<file path="src/rtl/impact_access_sequencer_if.sv">
// Request/response bus between a requester and the impact access sequencer.
// The requester drives the master modport; the sequencer uses the slave modport.
interface impact_access_sequencer_if;
    localparam int unsigned SEL_W  = 2;
    localparam int unsigned DATA_W = 8;

    logic              req_valid;
    logic              req_ready;
    logic              req_write;
    logic [SEL_W-1:0]  req_proj_sel;
    logic [SEL_W-1:0]  req_byte_sel;
    logic              req_byte_mode;
    logic              req_trunc;
    logic [DATA_W-1:0] req_wdata;
    logic              rsp_valid;
    logic              rsp_write;
    logic [DATA_W-1:0] rsp_rdata;

    modport master (
        output req_valid, req_write, req_proj_sel, req_byte_sel,
               req_byte_mode, req_trunc, req_wdata,
        input  req_ready, rsp_valid, rsp_write, rsp_rdata
    );

    modport slave (
        input  req_valid, req_write, req_proj_sel, req_byte_sel,
               req_byte_mode, req_trunc, req_wdata,
        output req_ready, rsp_valid, rsp_write, rsp_rdata
    );
endinterface

</file>
<file path="src/rtl/impact_access_sequencer.sv">
// Sequences one memory-macro access: precharge, wordline setup, strobe, recover.
// All macro-side strobes are registered together with the state they belong to.
module impact_access_sequencer #(
    parameter int unsigned PRE_CYCLES = 2,
    parameter int unsigned ACC_CYCLES = 3
) (
    input  logic                        clk,
    input  logic                        rst,
    impact_access_sequencer_if.slave    bus,
    output logic                        busy,
    output logic                        PreCharge,
    output logic                        WL_enable,
    output logic                        ReadEnable,
    output logic                        WriteEnable,
    output logic                        Data_In_Enable,
    output logic                        Byte_Mode_Enable,
    output logic                        Trunc_Enable,
    output logic [1:0]                  Proj_Select,
    output logic [1:0]                  Byte_Select,
    output logic [7:0]                  Data_In,
    input  logic [7:0]                  Data_Out
);
    localparam int unsigned CNT_W  = 4;
    localparam int unsigned SEL_W  = 2;
    localparam int unsigned DATA_W = 8;
    localparam logic [CNT_W-1:0] PRE_LOAD = CNT_W'(PRE_CYCLES - 1);
    localparam logic [CNT_W-1:0] ACC_LOAD = CNT_W'(ACC_CYCLES - 1);

    typedef enum logic [2:0] {
        S_IDLE,
        S_PRECHARGE,
        S_WLSETUP,
        S_ACCESS,
        S_RECOVER
    } state_t;

    state_t              r_state;
    logic [CNT_W-1:0]    r_cnt;
    logic                r_write;
    logic [SEL_W-1:0]    r_proj_sel;
    logic [SEL_W-1:0]    r_byte_sel;
    logic                r_byte_mode;
    logic                r_trunc;
    logic [DATA_W-1:0]   r_data_in;
    logic                r_precharge;
    logic                r_wl_enable;
    logic                r_read_en;
    logic                r_write_en;
    logic                r_din_en;
    logic                r_busy;
    logic                r_rsp_valid;
    logic                r_rsp_write;
    logic [DATA_W-1:0]   r_rsp_rdata;

    logic                w_req_ready;
    logic                w_accept;

    // Ready is visible in the same cycle reset is released, so it is derived from state and rst.
    assign w_req_ready = (r_state == S_IDLE) && !rst;
    assign w_accept    = bus.req_valid && w_req_ready;

    always_ff @(posedge clk) begin
        if (rst) begin
            r_state     <= S_IDLE;
            r_cnt       <= '0;
            r_write     <= 1'b0;
            r_proj_sel  <= '0;
            r_byte_sel  <= '0;
            r_byte_mode <= 1'b0;
            r_trunc     <= 1'b0;
            r_data_in   <= '0;
            r_precharge <= 1'b0;
            r_wl_enable <= 1'b0;
            r_read_en   <= 1'b0;
            r_write_en  <= 1'b0;
            r_din_en    <= 1'b0;
            r_busy      <= 1'b0;
            r_rsp_valid <= 1'b0;
            r_rsp_write <= 1'b0;
            r_rsp_rdata <= '0;
        end else begin
            r_rsp_valid <= 1'b0;
            case (r_state)
                S_IDLE: begin
                    if (w_accept) begin
                        r_write     <= bus.req_write;
                        r_proj_sel  <= bus.req_proj_sel;
                        r_byte_sel  <= bus.req_byte_sel;
                        r_byte_mode <= bus.req_byte_mode;
                        r_trunc     <= bus.req_trunc;
                        r_data_in   <= bus.req_wdata;
                        r_cnt       <= PRE_LOAD;
                        r_precharge <= 1'b1;
                        r_busy      <= 1'b1;
                        r_state     <= S_PRECHARGE;
                    end
                end
                S_PRECHARGE: begin
                    if (r_cnt == '0) begin
                        r_precharge <= 1'b0;
                        r_wl_enable <= 1'b1;
                        r_state     <= S_WLSETUP;
                    end else begin
                        r_cnt <= r_cnt - CNT_W'(1);
                    end
                end
                S_WLSETUP: begin
                    r_cnt      <= ACC_LOAD;
                    r_read_en  <= !r_write;
                    r_write_en <= r_write;
                    r_din_en   <= r_write;
                    r_state    <= S_ACCESS;
                end
                S_ACCESS: begin
                    if (r_cnt == '0) begin
                        r_wl_enable <= 1'b0;
                        r_read_en   <= 1'b0;
                        r_write_en  <= 1'b0;
                        r_din_en    <= 1'b0;
                        r_rsp_valid <= 1'b1;
                        r_rsp_write <= r_write;
                        // Read data is sampled at the end of the final strobe cycle.
                        if (!r_write) begin
                            r_rsp_rdata <= Data_Out;
                        end
                        r_state <= S_RECOVER;
                    end else begin
                        r_cnt <= r_cnt - CNT_W'(1);
                    end
                end
                S_RECOVER: begin
                    r_busy  <= 1'b0;
                    r_state <= S_IDLE;
                end
                default: begin
                    r_state <= S_IDLE;
                end
            endcase
        end
    end

    // Simulation guards on parameter range and strobe exclusivity.
    always_ff @(posedge clk) begin
        if (!rst) begin
            assert (PRE_CYCLES >= 1 && PRE_CYCLES <= 15)
                else $error("PRE_CYCLES outside 1..15");
            assert (ACC_CYCLES >= 1 && ACC_CYCLES <= 15)
                else $error("ACC_CYCLES outside 1..15");
            assert (!(r_precharge && r_wl_enable))
                else $error("PreCharge and WL_enable both high");
            assert (!(r_read_en && r_write_en))
                else $error("ReadEnable and WriteEnable both high");
        end
    end

    assign bus.req_ready    = w_req_ready;
    assign bus.rsp_valid    = r_rsp_valid;
    assign bus.rsp_write    = r_rsp_write;
    assign bus.rsp_rdata    = r_rsp_rdata;
    assign busy             = r_busy;
    assign PreCharge        = r_precharge;
    assign WL_enable        = r_wl_enable;
    assign ReadEnable       = r_read_en;
    assign WriteEnable      = r_write_en;
    assign Data_In_Enable   = r_din_en;
    assign Byte_Mode_Enable = r_byte_mode;
    assign Trunc_Enable     = r_trunc;
    assign Proj_Select      = r_proj_sel;
    assign Byte_Select      = r_byte_sel;
    assign Data_In          = r_data_in;
endmodule

</file>
<file path="src/flat_wrapper.sv">
// flat-port wrapper written by rule: the top's interface ports become plain ports
module impact_access_sequencer_flat 
#(
    parameter int unsigned PRE_CYCLES = 2,
    parameter int unsigned ACC_CYCLES = 3
)
  (clk, rst, busy, PreCharge, WL_enable, ReadEnable, WriteEnable, Data_In_Enable, Byte_Mode_Enable, Trunc_Enable, Proj_Select, Byte_Select, Data_In, Data_Out, bus_req_valid, bus_req_write, bus_req_proj_sel, bus_req_byte_sel, bus_req_byte_mode, bus_req_trunc, bus_req_wdata, bus_req_ready, bus_rsp_valid, bus_rsp_write, bus_rsp_rdata);
  impact_access_sequencer_if bus_i ();
  input  logic clk;
  input  logic rst;
  output logic busy;
  output logic PreCharge;
  output logic WL_enable;
  output logic ReadEnable;
  output logic WriteEnable;
  output logic Data_In_Enable;
  output logic Byte_Mode_Enable;
  output logic Trunc_Enable;
  output logic [1:0] Proj_Select;
  output logic [1:0] Byte_Select;
  output logic [7:0] Data_In;
  input  logic [7:0] Data_Out;
  input wire logic [$bits(bus_i.req_valid)-1:0] bus_req_valid;
  input wire logic [$bits(bus_i.req_write)-1:0] bus_req_write;
  input wire logic [$bits(bus_i.req_proj_sel)-1:0] bus_req_proj_sel;
  input wire logic [$bits(bus_i.req_byte_sel)-1:0] bus_req_byte_sel;
  input wire logic [$bits(bus_i.req_byte_mode)-1:0] bus_req_byte_mode;
  input wire logic [$bits(bus_i.req_trunc)-1:0] bus_req_trunc;
  input wire logic [$bits(bus_i.req_wdata)-1:0] bus_req_wdata;
  output wire logic [$bits(bus_i.req_ready)-1:0] bus_req_ready;
  output wire logic [$bits(bus_i.rsp_valid)-1:0] bus_rsp_valid;
  output wire logic [$bits(bus_i.rsp_write)-1:0] bus_rsp_write;
  output wire logic [$bits(bus_i.rsp_rdata)-1:0] bus_rsp_rdata;
  assign bus_i.req_valid = bus_req_valid;
  assign bus_i.req_write = bus_req_write;
  assign bus_i.req_proj_sel = bus_req_proj_sel;
  assign bus_i.req_byte_sel = bus_req_byte_sel;
  assign bus_i.req_byte_mode = bus_req_byte_mode;
  assign bus_i.req_trunc = bus_req_trunc;
  assign bus_i.req_wdata = bus_req_wdata;
  assign bus_req_ready = bus_i.req_ready;
  assign bus_rsp_valid = bus_i.rsp_valid;
  assign bus_rsp_write = bus_i.rsp_write;
  assign bus_rsp_rdata = bus_i.rsp_rdata;
  impact_access_sequencer #(.PRE_CYCLES(PRE_CYCLES), .ACC_CYCLES(ACC_CYCLES)) u_core (.clk(clk), .rst(rst), .bus(bus_i), .busy(busy), .PreCharge(PreCharge), .WL_enable(WL_enable), .ReadEnable(ReadEnable), .WriteEnable(WriteEnable), .Data_In_Enable(Data_In_Enable), .Byte_Mode_Enable(Byte_Mode_Enable), .Trunc_Enable(Trunc_Enable), .Proj_Select(Proj_Select), .Byte_Select(Byte_Select), .Data_In(Data_In), .Data_Out(Data_Out));
endmodule
</file>
<file path="config.mk">
export PLATFORM = ihp-sg13g2
export DESIGN_NAME = impact_access_sequencer_flat
export DESIGN_NICKNAME = d
export VERILOG_FILES = /design/src/rtl/impact_access_sequencer_if.sv /design/src/rtl/impact_access_sequencer.sv /design/src/flat_wrapper.sv
export SDC_FILE = /design/constraint.sdc
export NUM_CORES = 1
export LEC_CHECK = 0
export ABC_AREA = 1
export BUFFER_PORTS_ARGS = -buffer_cell sg13g2_buf_2
export CAP_MARGIN = 20
export CORE_UTILIZATION = 46
export DETAILED_ROUTE_END_ITERATION = 6
export HOLD_SLACK_MARGIN = 0.02
export PLACE_DENSITY = 0.74
export SETUP_SLACK_MARGIN = 0.4
export SKIP_CTS_REPAIR_TIMING = 1
export SYNTH_ARGS = -nofsm -noshare
export SYNTH_HDL_FRONTEND = slang
export SYNTH_SLANG_ARGS = --single-unit
</file>
<file path="constraint.sdc">
create_clock -name clk -period 0.99 [get_ports clk]
set_input_delay 0.198 -clock clk [delete_from_list [all_inputs] [get_ports clk]]
set_output_delay 0.198 -clock clk [all_outputs]
set_load 0.005 [all_outputs]
</file>
==> results_dict.tcl, run 1 <==
set metrics [dict create \
    grtUsageTotal 0.0616 \
    nets 374 \
    antenna_found_initial 0 \
    route.metal3.wl_mm 2.54 \
    stdcell_count 352 \
    crit_arrival_ns 1.09 \
    setup_violations 1 \
    gp_congestion 0.486 \
    powerDensity_nw_per_um2 1050 \
    die_w_um 117 \
    io_pins 57 \
    crit_path_end_kind "register" \
    path_buf_inv 2 \
    crit_chain "nor3_2, nand2b_2, buf_8, nand2_2, buf_1, nand3_1, a21oi_1" \
    port_buffers 56 \
    vias 1704 \
    timing.fmax_mhz 1000 \
    switching_share 0.268 \
    rows 21 \
    wl_metal4_um 270 \
    p_clk_frac 0.146 \
    crit_required_ns 1.08 \
    clk_pin_slew_ns 0.04 \
    top_layer_used "Metal5" \
    synthCells 186 \
    cp_max_fo 8 \
    die_area_sq_um 13700 \
    relSlewSlack 0.902 \
    min_period_over_period 1.01 \
    yosysTopAreaCell "dfrbpq_1" \
    syn_to_final_growth_pct 54.0 \
    seq_area_frac_synth 0.585 \
    grt-ovfl-total 0 \
    r2r_cells 7 \
    status "finished, violations left" \
    power_mw 5.03 \
    synth_flop_cell "dfrbpq_1" \
    drive_above_1_share 0.420 \
    min_to "u_core.Proj_Select[0]" \
    diodes 0 \
    core-area_sq_um 6480 \
    worst_slew_pin_slew_ns 0.245 \
    drtIter0Drc 112 \
    drt-metal2-wl_mm 4.34 \
    worstSetupStartpoint "u_core.r_cnt[0]" \
    holdWs_ns 0.146 \
    die_h_um 117 \
    routed_wl_mm 7.17 \
    cts_root_buf "buf_4" \
    drt-vias-per-instance 4.84 \
    period_minus_slack_ns 1.00 \
    synth_top_area_share 0.585 \
    cp_slowest_stage_delay_ns 0.20 \
    regToRegSetupSlack_ns -0.01 \
    yosysWarnings 1 \
    peakVddDrop_mv 6.62 \
    drv_fanout 0 \
    start_kind "register" \
    ys_ff_latch 37 \
    critical-path-slowest-cell "dfrbpq_2" \
    cts_max_path_buffers 2 \
    dp_hpwl_mm 4.74 \
    syn_avg_cell_area_sq_um 16.7 \
    setup_tns_ns -0.0101 \
    floorplan.initialDensity 0.479 \
    path_depth 7 \
    cts-buffers-inserted 9 \
    post-place-cells 289 \
    slew_violations 0 \
    clock_skew_ns 0.00395 \
    power_leakage_nw 140 \
    rsz0062_at_grt "true" \
    setup_slack_ns -0.0101 \
    drcViolationCount 0 \
    r2r_start "u_core.r_cnt[0]" \
    post-place-ws_ns -0.0136 \
    grt_pass1_wl_mm 9.15 \
    timing.rr.end "u_core.r_cnt[1]" \
    cts_tree "done" \
    pwr-share-seq 0.518 \
    first_pass_iters 4 \
    wl_per_cell_um 20.4 \
    synthDistinctLibCells 21 \
    grt_pass1_vias 1490 \
    drtAntennaViolNets 0 \
    synth_area_leaders "dfrbpq_1, nand3_1, o21ai_1, nor3_2, nor2_1" \
    min_path_type "in2reg" \
    p_int_mw 3.68 \
    violations "setup timing" \
    cap_violations 0 \
    switchingPower_mw 1.35 \
    tapCellCount 0 \
    final_cell_mix "buf_2, buf_1, tiehi, inv_1, nand3_1" \
    path_class "reg2reg" \
    min_path_cells 3 \
    syn_area_sq_um 3100 \
    grt_start_max_net_pins 9 \
    final_common_cell "buf_2" \
    cts_max_level 3 \
    min-delay-start "bus_req_proj_sel[0]" \
    cts.sinks 37 \
    hold_viol 0 \
    power.share.combinational 0.336 \
    cp_top_family "simple AND/OR/NAND/NOR gates" \
    clock_latency_ns 0.22 \
]
[worst max path at each step]
stage,endpoint,slack [ns]
2_1_floorplan,u_core.bus.rsp_rdata[0],0.09
3_3_place_gp,u_core.r_cnt[3],0.05
3_5_place_dp,u_core.Proj_Select[1],-0.01
4_1_cts,u_core.Proj_Select[1],-0.03
5_1_grt,u_core.r_cnt[1],-0.08
6_report,u_core.r_cnt[1],-0.01
[tightest hold or removal path, stage by stage]
cell and delay [ns]:
buf_2 0.06, inv_1 0.03, o21ai_1 0.05
[kinds of logic after synthesis]
logic type,after synthesis,share of synthesized area
AOI/OAI and AO/OA,30,0.0878
xor gates and xnor gates,1,0.00468
buffers and inverters,33,0.0679
DFF,37,0.585
other,1,0.00234
and+or+nand+nor,84,0.253
[flip-flops by register name (all words and copies together), names as in the netlist, 2 cells and up]
register and cells:
u_core.Data_In 8, u_core.bus.rsp_rdata 8, u_core.r_cnt 4, u_core.r_state 3, u_core.Byte_Select 2, u_core.Proj_Select 2
[power by group through the flow]
stage	combinational (mW)	clock, mW	sequential (mW)
2_1_floorplan	0.704	0	2.59
3_3_place_gp	1.07	0	2.60
3_5_place_dp	1.09	0	2.61
4_1_cts	1.10	0.754	2.58
5_1_grt	1.85	0.825	2.62
6_report	1.69	0.736	2.60
[layer usage]
metal,track usage,vias up
Metal5,0,-
Metal4,0,2
Metal3,0.0850,42
Metal2,0.173,736
Metal1,-,924
[through the flow]
stage | cell area [sq um] | util
after detailed placement | 3980 | 0.614
after global placement | 3980 | 0.614
after CTS | 4140 | 0.640
final | 4780 | 0.737
after floorplan | 3430 | -
after global routing | 4780 | 0.737
[Yosys cell counts, types with 2 or more instances]
master / number
dfrbpq_1: 37
inv_1: 24
nor2_1: 22
nand3_1: 21
o21ai_1: 19
nand2_1: 17
a21oi_1: 11
nor3_2: 10
nor3_1: 5
buf_1: 4
nand2_2: 4
buf_2: 2
nor2_2: 2
[cell type report]
| type | instances | area (sq um) |
|---|---|---|
| clock inverter | 3 | 16.3 |
| sequential | 37 | 1850 |
| tie | 37 | 269 |
| multi-input combinational | 115 | 1170 |
| inverter | 26 | 160 |
| timing repair buffer | 122 | 1160 |
| clock buffer | 12 | 152 |
| fill | 295 | 1700 |
Note: power is estimated with default switching activity, not from simulation.
==> run 2, diff against run 1 <==
--- a/config.mk
+++ b/config.mk
@@ -5,13 +5,13 @@
 export SDC_FILE = /design/constraint.sdc
 export NUM_CORES = 1
 export LEC_CHECK = 0
-export ABC_AREA = 1
+export ABC_AREA = 0
 export BUFFER_PORTS_ARGS = -buffer_cell sg13g2_buf_2
 export CAP_MARGIN = 20
-export CORE_UTILIZATION = 46
+export CORE_UTILIZATION = 47
 export DETAILED_ROUTE_END_ITERATION = 6
 export HOLD_SLACK_MARGIN = 0.02
-export PLACE_DENSITY = 0.74
+export PLACE_DENSITY = 0.76
 export SETUP_SLACK_MARGIN = 0.4
 export SKIP_CTS_REPAIR_TIMING = 1
 export SYNTH_ARGS = -nofsm -noshare
==> results_dict.tcl, run 2 <==
set metrics [dict create \
    status "completed" \
    clock_skew_ns 0.00413 \
    tapCellCount 0 \
    gp_congestion 0.552 \
    grtUsageTotal 0.0614 \
    cts_root_buf "buf_4" \
    die_w_um 117 \
    drt-metal2-wl_mm 3.70 \
    power_leakage_nw 148 \
    start_kind "register" \
    crit_arrival_ns 1.04 \
    io_pins 57 \
    synth_area_leaders "dfrbpq_1, mux2_1, nor2b_1, mux2_2, a21oi_1" \
    powerDensity_nw_per_um2 917 \
    die_area_sq_um 13700 \
    grt_pass1_wl_mm 9.12 \
    cts_tree "done" \
    final_common_cell "buf_2" \
    synthCells 151 \
    peakVddDrop_mv 10.2 \
    synth_most_common_cell "dfrbpq_1" \
    crit_path_end_kind "register" \
    wl_metal4_um 89 \
    period_minus_slack_ns 0.946 \
    vias 1412 \
    routed_wl_mm 6.34 \
    antenna_found_initial 0 \
    synth_top_area_share 0.576 \
    timing.fmax_mhz 1060 \
    synth_flop_cell "dfrbpq_1" \
    dp_hpwl_mm 4.76 \
    core-area_sq_um 6440 \
    cts-buffers-inserted 9 \
    drive_above_1_share 0.371 \
    hold_viol 0 \
    worst_slew_pin_slew_ns 0.198 \
    path_class "reg2reg" \
    cp_max_fo 8 \
    first_pass_iters 4 \
    grt_start_max_net_pins 9 \
    synth_common_cells "dfrbpq_1, nor2b_1, mux2_1" \
    grt-ovfl-total 0 \
    setup_violations 0 \
    syn_to_final_growth_pct 44.1 \
    synthDistinctLibCells 30 \
    min_period_over_period 0.955 \
    yosysWarnings 1 \
    fillers 310 \
    final_cell_mix "buf_2, buf_1, tiehi, nor2b_1, dfrbpq_1" \
    grt_pass1_vias 1408 \
    cts.sinks 37 \
    setup_tns_ns 0 \
    floorplan.initialDensity 0.489 \
    clock_latency_ns 0.22 \
    rows 21 \
    holdWs_ns 0.170 \
    crit_required_ns 1.09 \
    port_buffers 56 \
    syn_area_sq_um 3150 \
    drv_fanout 0 \
    seqCellArea_sq_um 1840 \
    wl_per_cell_um 21.0 \
    cap_violations 0 \
    yosysTopAreaCell "dfrbpq_1" \
    multi_input_area_sq_um 1230 \
    seq_area_frac_synth 0.576 \
    cts_max_level 3 \
    clk_pin_slew_ns 0.04 \
    diodes 0 \
    route.metal3.wl_mm 2.55 \
    ys_ff_latch 37 \
    nets 323 \
    syn_avg_cell_area_sq_um 20.8 \
    drtIter0Drc 48 \
    drtAntennaViolNets 0 \
    drt-vias-per-instance 4.68 \
    rsz0062_at_grt "true" \
    die_h_um 117 \
    relSlewSlack 0.921 \
    min_path_type "in2reg" \
    drcViolationCount 0 \
    slew_violations 0 \
    cts_max_path_buffers 2 \
]
run 2: cell count changes in the layout (fill, tap and decap cells not counted), moves of 6 or more:
cell	change
nor2b_1	+26
mux2_1	+19
nand3_1	-19
inv_1	-18
o21ai_1	-17
nand2_2	-12
nor2_2	-12
nor3_2	-11
buf_1	-9
mux2_2	+6
run 2: final cells by class:
type,instances,share of cell area
clock buffers,13,0.0352
clock inverters,3,0.00360
inverters,4,0.00480
multi-input cells,101,0.271
flip-flops and latches,37,0.406
tie cells,37,0.0592
repair buffers,107,0.220
run 2: worst paths after layout:
kind / startpoint / endpoint / slack, ns / cells after the start
setup / recovery: u_core.r_state[0] / u_core.bus.rsp_rdata[4] / 0.04 / 5
hold / removal: bus_req_trunc / u_core.Trunc_Enable / 0.17 / 2
setup reg to reg: u_core.r_state[0] / u_core.bus.rsp_rdata[4] / 0.04 / 5
hold reg to reg: u_core.busy / u_core.busy / 0.30 / 2
run 2: cell families after synthesis:
| logic type | after synthesis | synth area share |
|---|---|---|
| and+or+nand+nor | 58 | 0.170 |
| DFF | 37 | 0.576 |
| muxes | 25 | 0.148 |
| AOI/OAI and AO/OA | 17 | 0.0565 |
| buffers and inverters | 12 | 0.0432 |
| xor gates and xnor gates | 1 | 0.00461 |
| other | 1 | 0.00231 |
run 2: power breakdown:
part           internal [mW]  switching [mW]
Sequential              2.32          0.0843
Clock                  0.387           0.354
Combinational          0.587           0.423
run 2: worst max-delay path: stages, from the launching register on:
cell	delay (ns)
dfrbpq_2	0.21
nor2b_2	0.14
nand4_1	0.11
buf_4	0.13
mux2_1	0.14
nor2b_1	0.09
run 2: per-layer routing:
| layer | track usage | vias to the layer above | share of wire |
|---|---|---|---|
| Metal3 | 0.0927 | 21 | 0.40 |
| Metal2 | 0.162 | 586 | 0.58 |
| Metal5 | 0 | - | 0 |
| Metal4 | 0 | 0 | 0.014 |
| Metal1 | - | 805 | - |
run 2: metrics by stage:
stage               utilization  setup slack (ns)  cells  instance area (sq um)  power [mW]
floorplan                     -            0.0651    187                   3480        2.93
CTS                       0.646           -0.0309    270                   4160        3.97
detailed placement        0.618          -0.00149    254                   3980        3.23
global placement          0.618            0.0277    254                   3980        3.21
global route              0.705           -0.0161    302                   4540        4.33
finish                    0.705            0.0442    302                   4540        4.16
==> run 3, diff against run 2 <==
--- a/config.mk
+++ b/config.mk
@@ -8,10 +8,11 @@
 export ABC_AREA = 0
 export BUFFER_PORTS_ARGS = -buffer_cell sg13g2_buf_2
 export CAP_MARGIN = 20
-export CORE_UTILIZATION = 47
+export CORE_UTILIZATION = 48
+export CTS_BUF_LIST = sg13g2_buf_8
 export DETAILED_ROUTE_END_ITERATION = 6
 export HOLD_SLACK_MARGIN = 0.02
-export PLACE_DENSITY = 0.76
+export PLACE_DENSITY = 0.77
 export SETUP_SLACK_MARGIN = 0.4
 export SKIP_CTS_REPAIR_TIMING = 1
 export SYNTH_ARGS = -nofsm -noshare
==> results_dict.tcl, run 3 (synthesis gave the netlist of run 2 again) <==
set metrics [dict create \
    grtUsageTotal 0.0622 \
    path_buf_inv 1 \
    io_pins 57 \
    cts-buffers-inserted 9 \
    timing.fmax_mhz 995 \
    violations "setup timing" \
    powerDensity_nw_per_um2 992 \
    clock_latency_ns 0.17 \
    stdcell_count 293 \
    timing.rr.end "u_core.bus.rsp_rdata[5]" \
    grt_pass1_vias 1399 \
    peakVddDrop_mv 7.54 \
    diodes 0 \
    grt_start_max_net_pins 9 \
    final_common_cell "buf_2" \
    crit_required_ns 1.03 \
    rsz0062_at_grt "true" \
    die_w_um 116 \
    cp_slowest_stage_delay_ns 0.19 \
    port_buffers 56 \
    period_minus_slack_ns 1.00 \
    worst_slew_pin_slew_ns 0.189 \
    core-area_sq_um 6400 \
    drtIter0Drc 78 \
    routed_wl_mm 6.20 \
    final_cell_mix "buf_2, tiehi, buf_1, nor2b_1" \
    die_h_um 116 \
    nets 314 \
    grt_pass1_wl_mm 8.96 \
    cp_max_fo 8 \
    wl_metal4_um 112 \
    first_pass_iters 4 \
    r2r_cells 5 \
    drtAntennaViolNets 0 \
    clock_skew_ns 0.00313 \
    regToRegSetupSlack_ns -0.01 \
    vias 1403 \
    die_area_sq_um 13500 \
    r2r_start "u_core.r_state[0]" \
    hold_viol 0 \
    cts_root_buf "buf_8" \
    min_path_cells 2 \
    cts_max_level 3 \
    start_kind "register" \
    grt-ovfl-total 0 \
    path_depth 5 \
    fin_util 0.707 \
    min-delay-start "bus_req_byte_mode" \
    clk_pin_slew_ns 0.03 \
    tapCellCount 0 \
    cts.sinks 37 \
    post-place-cells 251 \
    drive_above_1_share 0.372 \
    dp_hpwl_mm 4.47 \
    min_to "u_core.Byte_Mode_Enable" \
    relSlewSlack 0.925 \
    drv_fanout 0 \
    setup_slack_ns -0.0147 \
    crit_arrival_ns 1.05 \
    status "finished, violations left" \
    cts_max_path_buffers 2 \
    drt-vias-per-instance 4.79 \
    min_path_type "in2reg" \
    wl_per_cell_um 21.2 \
    crit_chain "nor2b_2, nand4_1, buf_4, mux2_1, nor2b_1" \
    power_leakage_nw 151 \
    cap_violations 0 \
    route.metal3.wl_mm 2.46 \
    drcViolationCount 0 \
    min_period_over_period 1.01 \
    drt-metal2-wl_mm 3.63 \
    antenna_found_initial 0 \
    cts_tree "done" \
    gp_congestion 0.516 \
    path_class "reg2reg" \
    post-place-ws_ns -0.0203 \
    syn_to_final_growth_pct 43.9 \
    cp_top_family "simple AND/OR/NAND/NOR gates" \
    critical-path-slowest-cell "dfrbpq_2" \
    rows 21 \
    setup_violations 1 \
    slew_violations 0 \
    floorplan.initialDensity 0.492 \
    crit_path_end_kind "register" \
]
## run 3: metrics by stage
| stage | total power [mW] | hold slack, ns | TNS [ns] | instance area (sq um) |
|---|---|---|---|---|
| 6_report | 4.49 | 0.220 | -0.0147 | 4530 |
| 3_5_place_dp | 3.20 | 0.279 | -0.136 | 3960 |
| 2_1_floorplan | 2.93 | 0.269 | 0 | 3480 |
| 5_1_grt | 4.68 | 0.204 | -1.08 | 4530 |
| 4_1_cts | 4.31 | 0.213 | -0.210 | 4210 |
| 3_3_place_gp | 3.19 | 0.277 | 0 | 3960 |
## run 3: final cells by class
class                           count  area (sq um)
Clock buffer                        9           212
Clock inverter                      7          38.1
Fill cell                         298          1870
Inverter                            4          21.8
Multi-Input combinational cell    101          1220
Sequential cell                    37          1850
Tie cell                           37           269
Timing Repair Buffer               98           924
## run 3: worst register-to-register path, stage by stage, from the launching register on
cell and delay [ns]:
dfrbpq_2 0.19, nor2b_2 0.15, nand4_1 0.16, buf_4 0.14, mux2_1 0.15, nor2b_1 0.10
## run 3: power breakdown
group          internal, mW  switching [mW]
Clock                 0.688           0.411
Combinational         0.571           0.399
Sequential             2.33          0.0873
Total                  3.59           0.898
## run 3: per-layer routing
layer	up-vias	track usage	part of all wire
Metal5	-	0	0
Metal3	32	0.0890	0.40
Metal4	0	0	0.018
Metal1	783	-	-
Metal2	588	0.171	0.58
## run 3: how the worst max path moves through the flow
stage | endpoint | start | slack, ns
2_1_floorplan | u_core.r_write | u_core.r_state[2] | 0.07
3_3_place_gp | u_core.bus.rsp_rdata[0] | u_core.r_state[0] | 0.01
3_5_place_dp | u_core.bus.rsp_rdata[4] | u_core.r_state[0] | -0.02
4_1_cts | u_core.bus.rsp_rdata[3] | u_core.r_state[0] | -0.03
5_1_grt | u_core.bus.rsp_rdata[5] | u_core.r_state[0] | -0.12
6_report | u_core.bus.rsp_rdata[5] | u_core.r_state[0] | -0.01
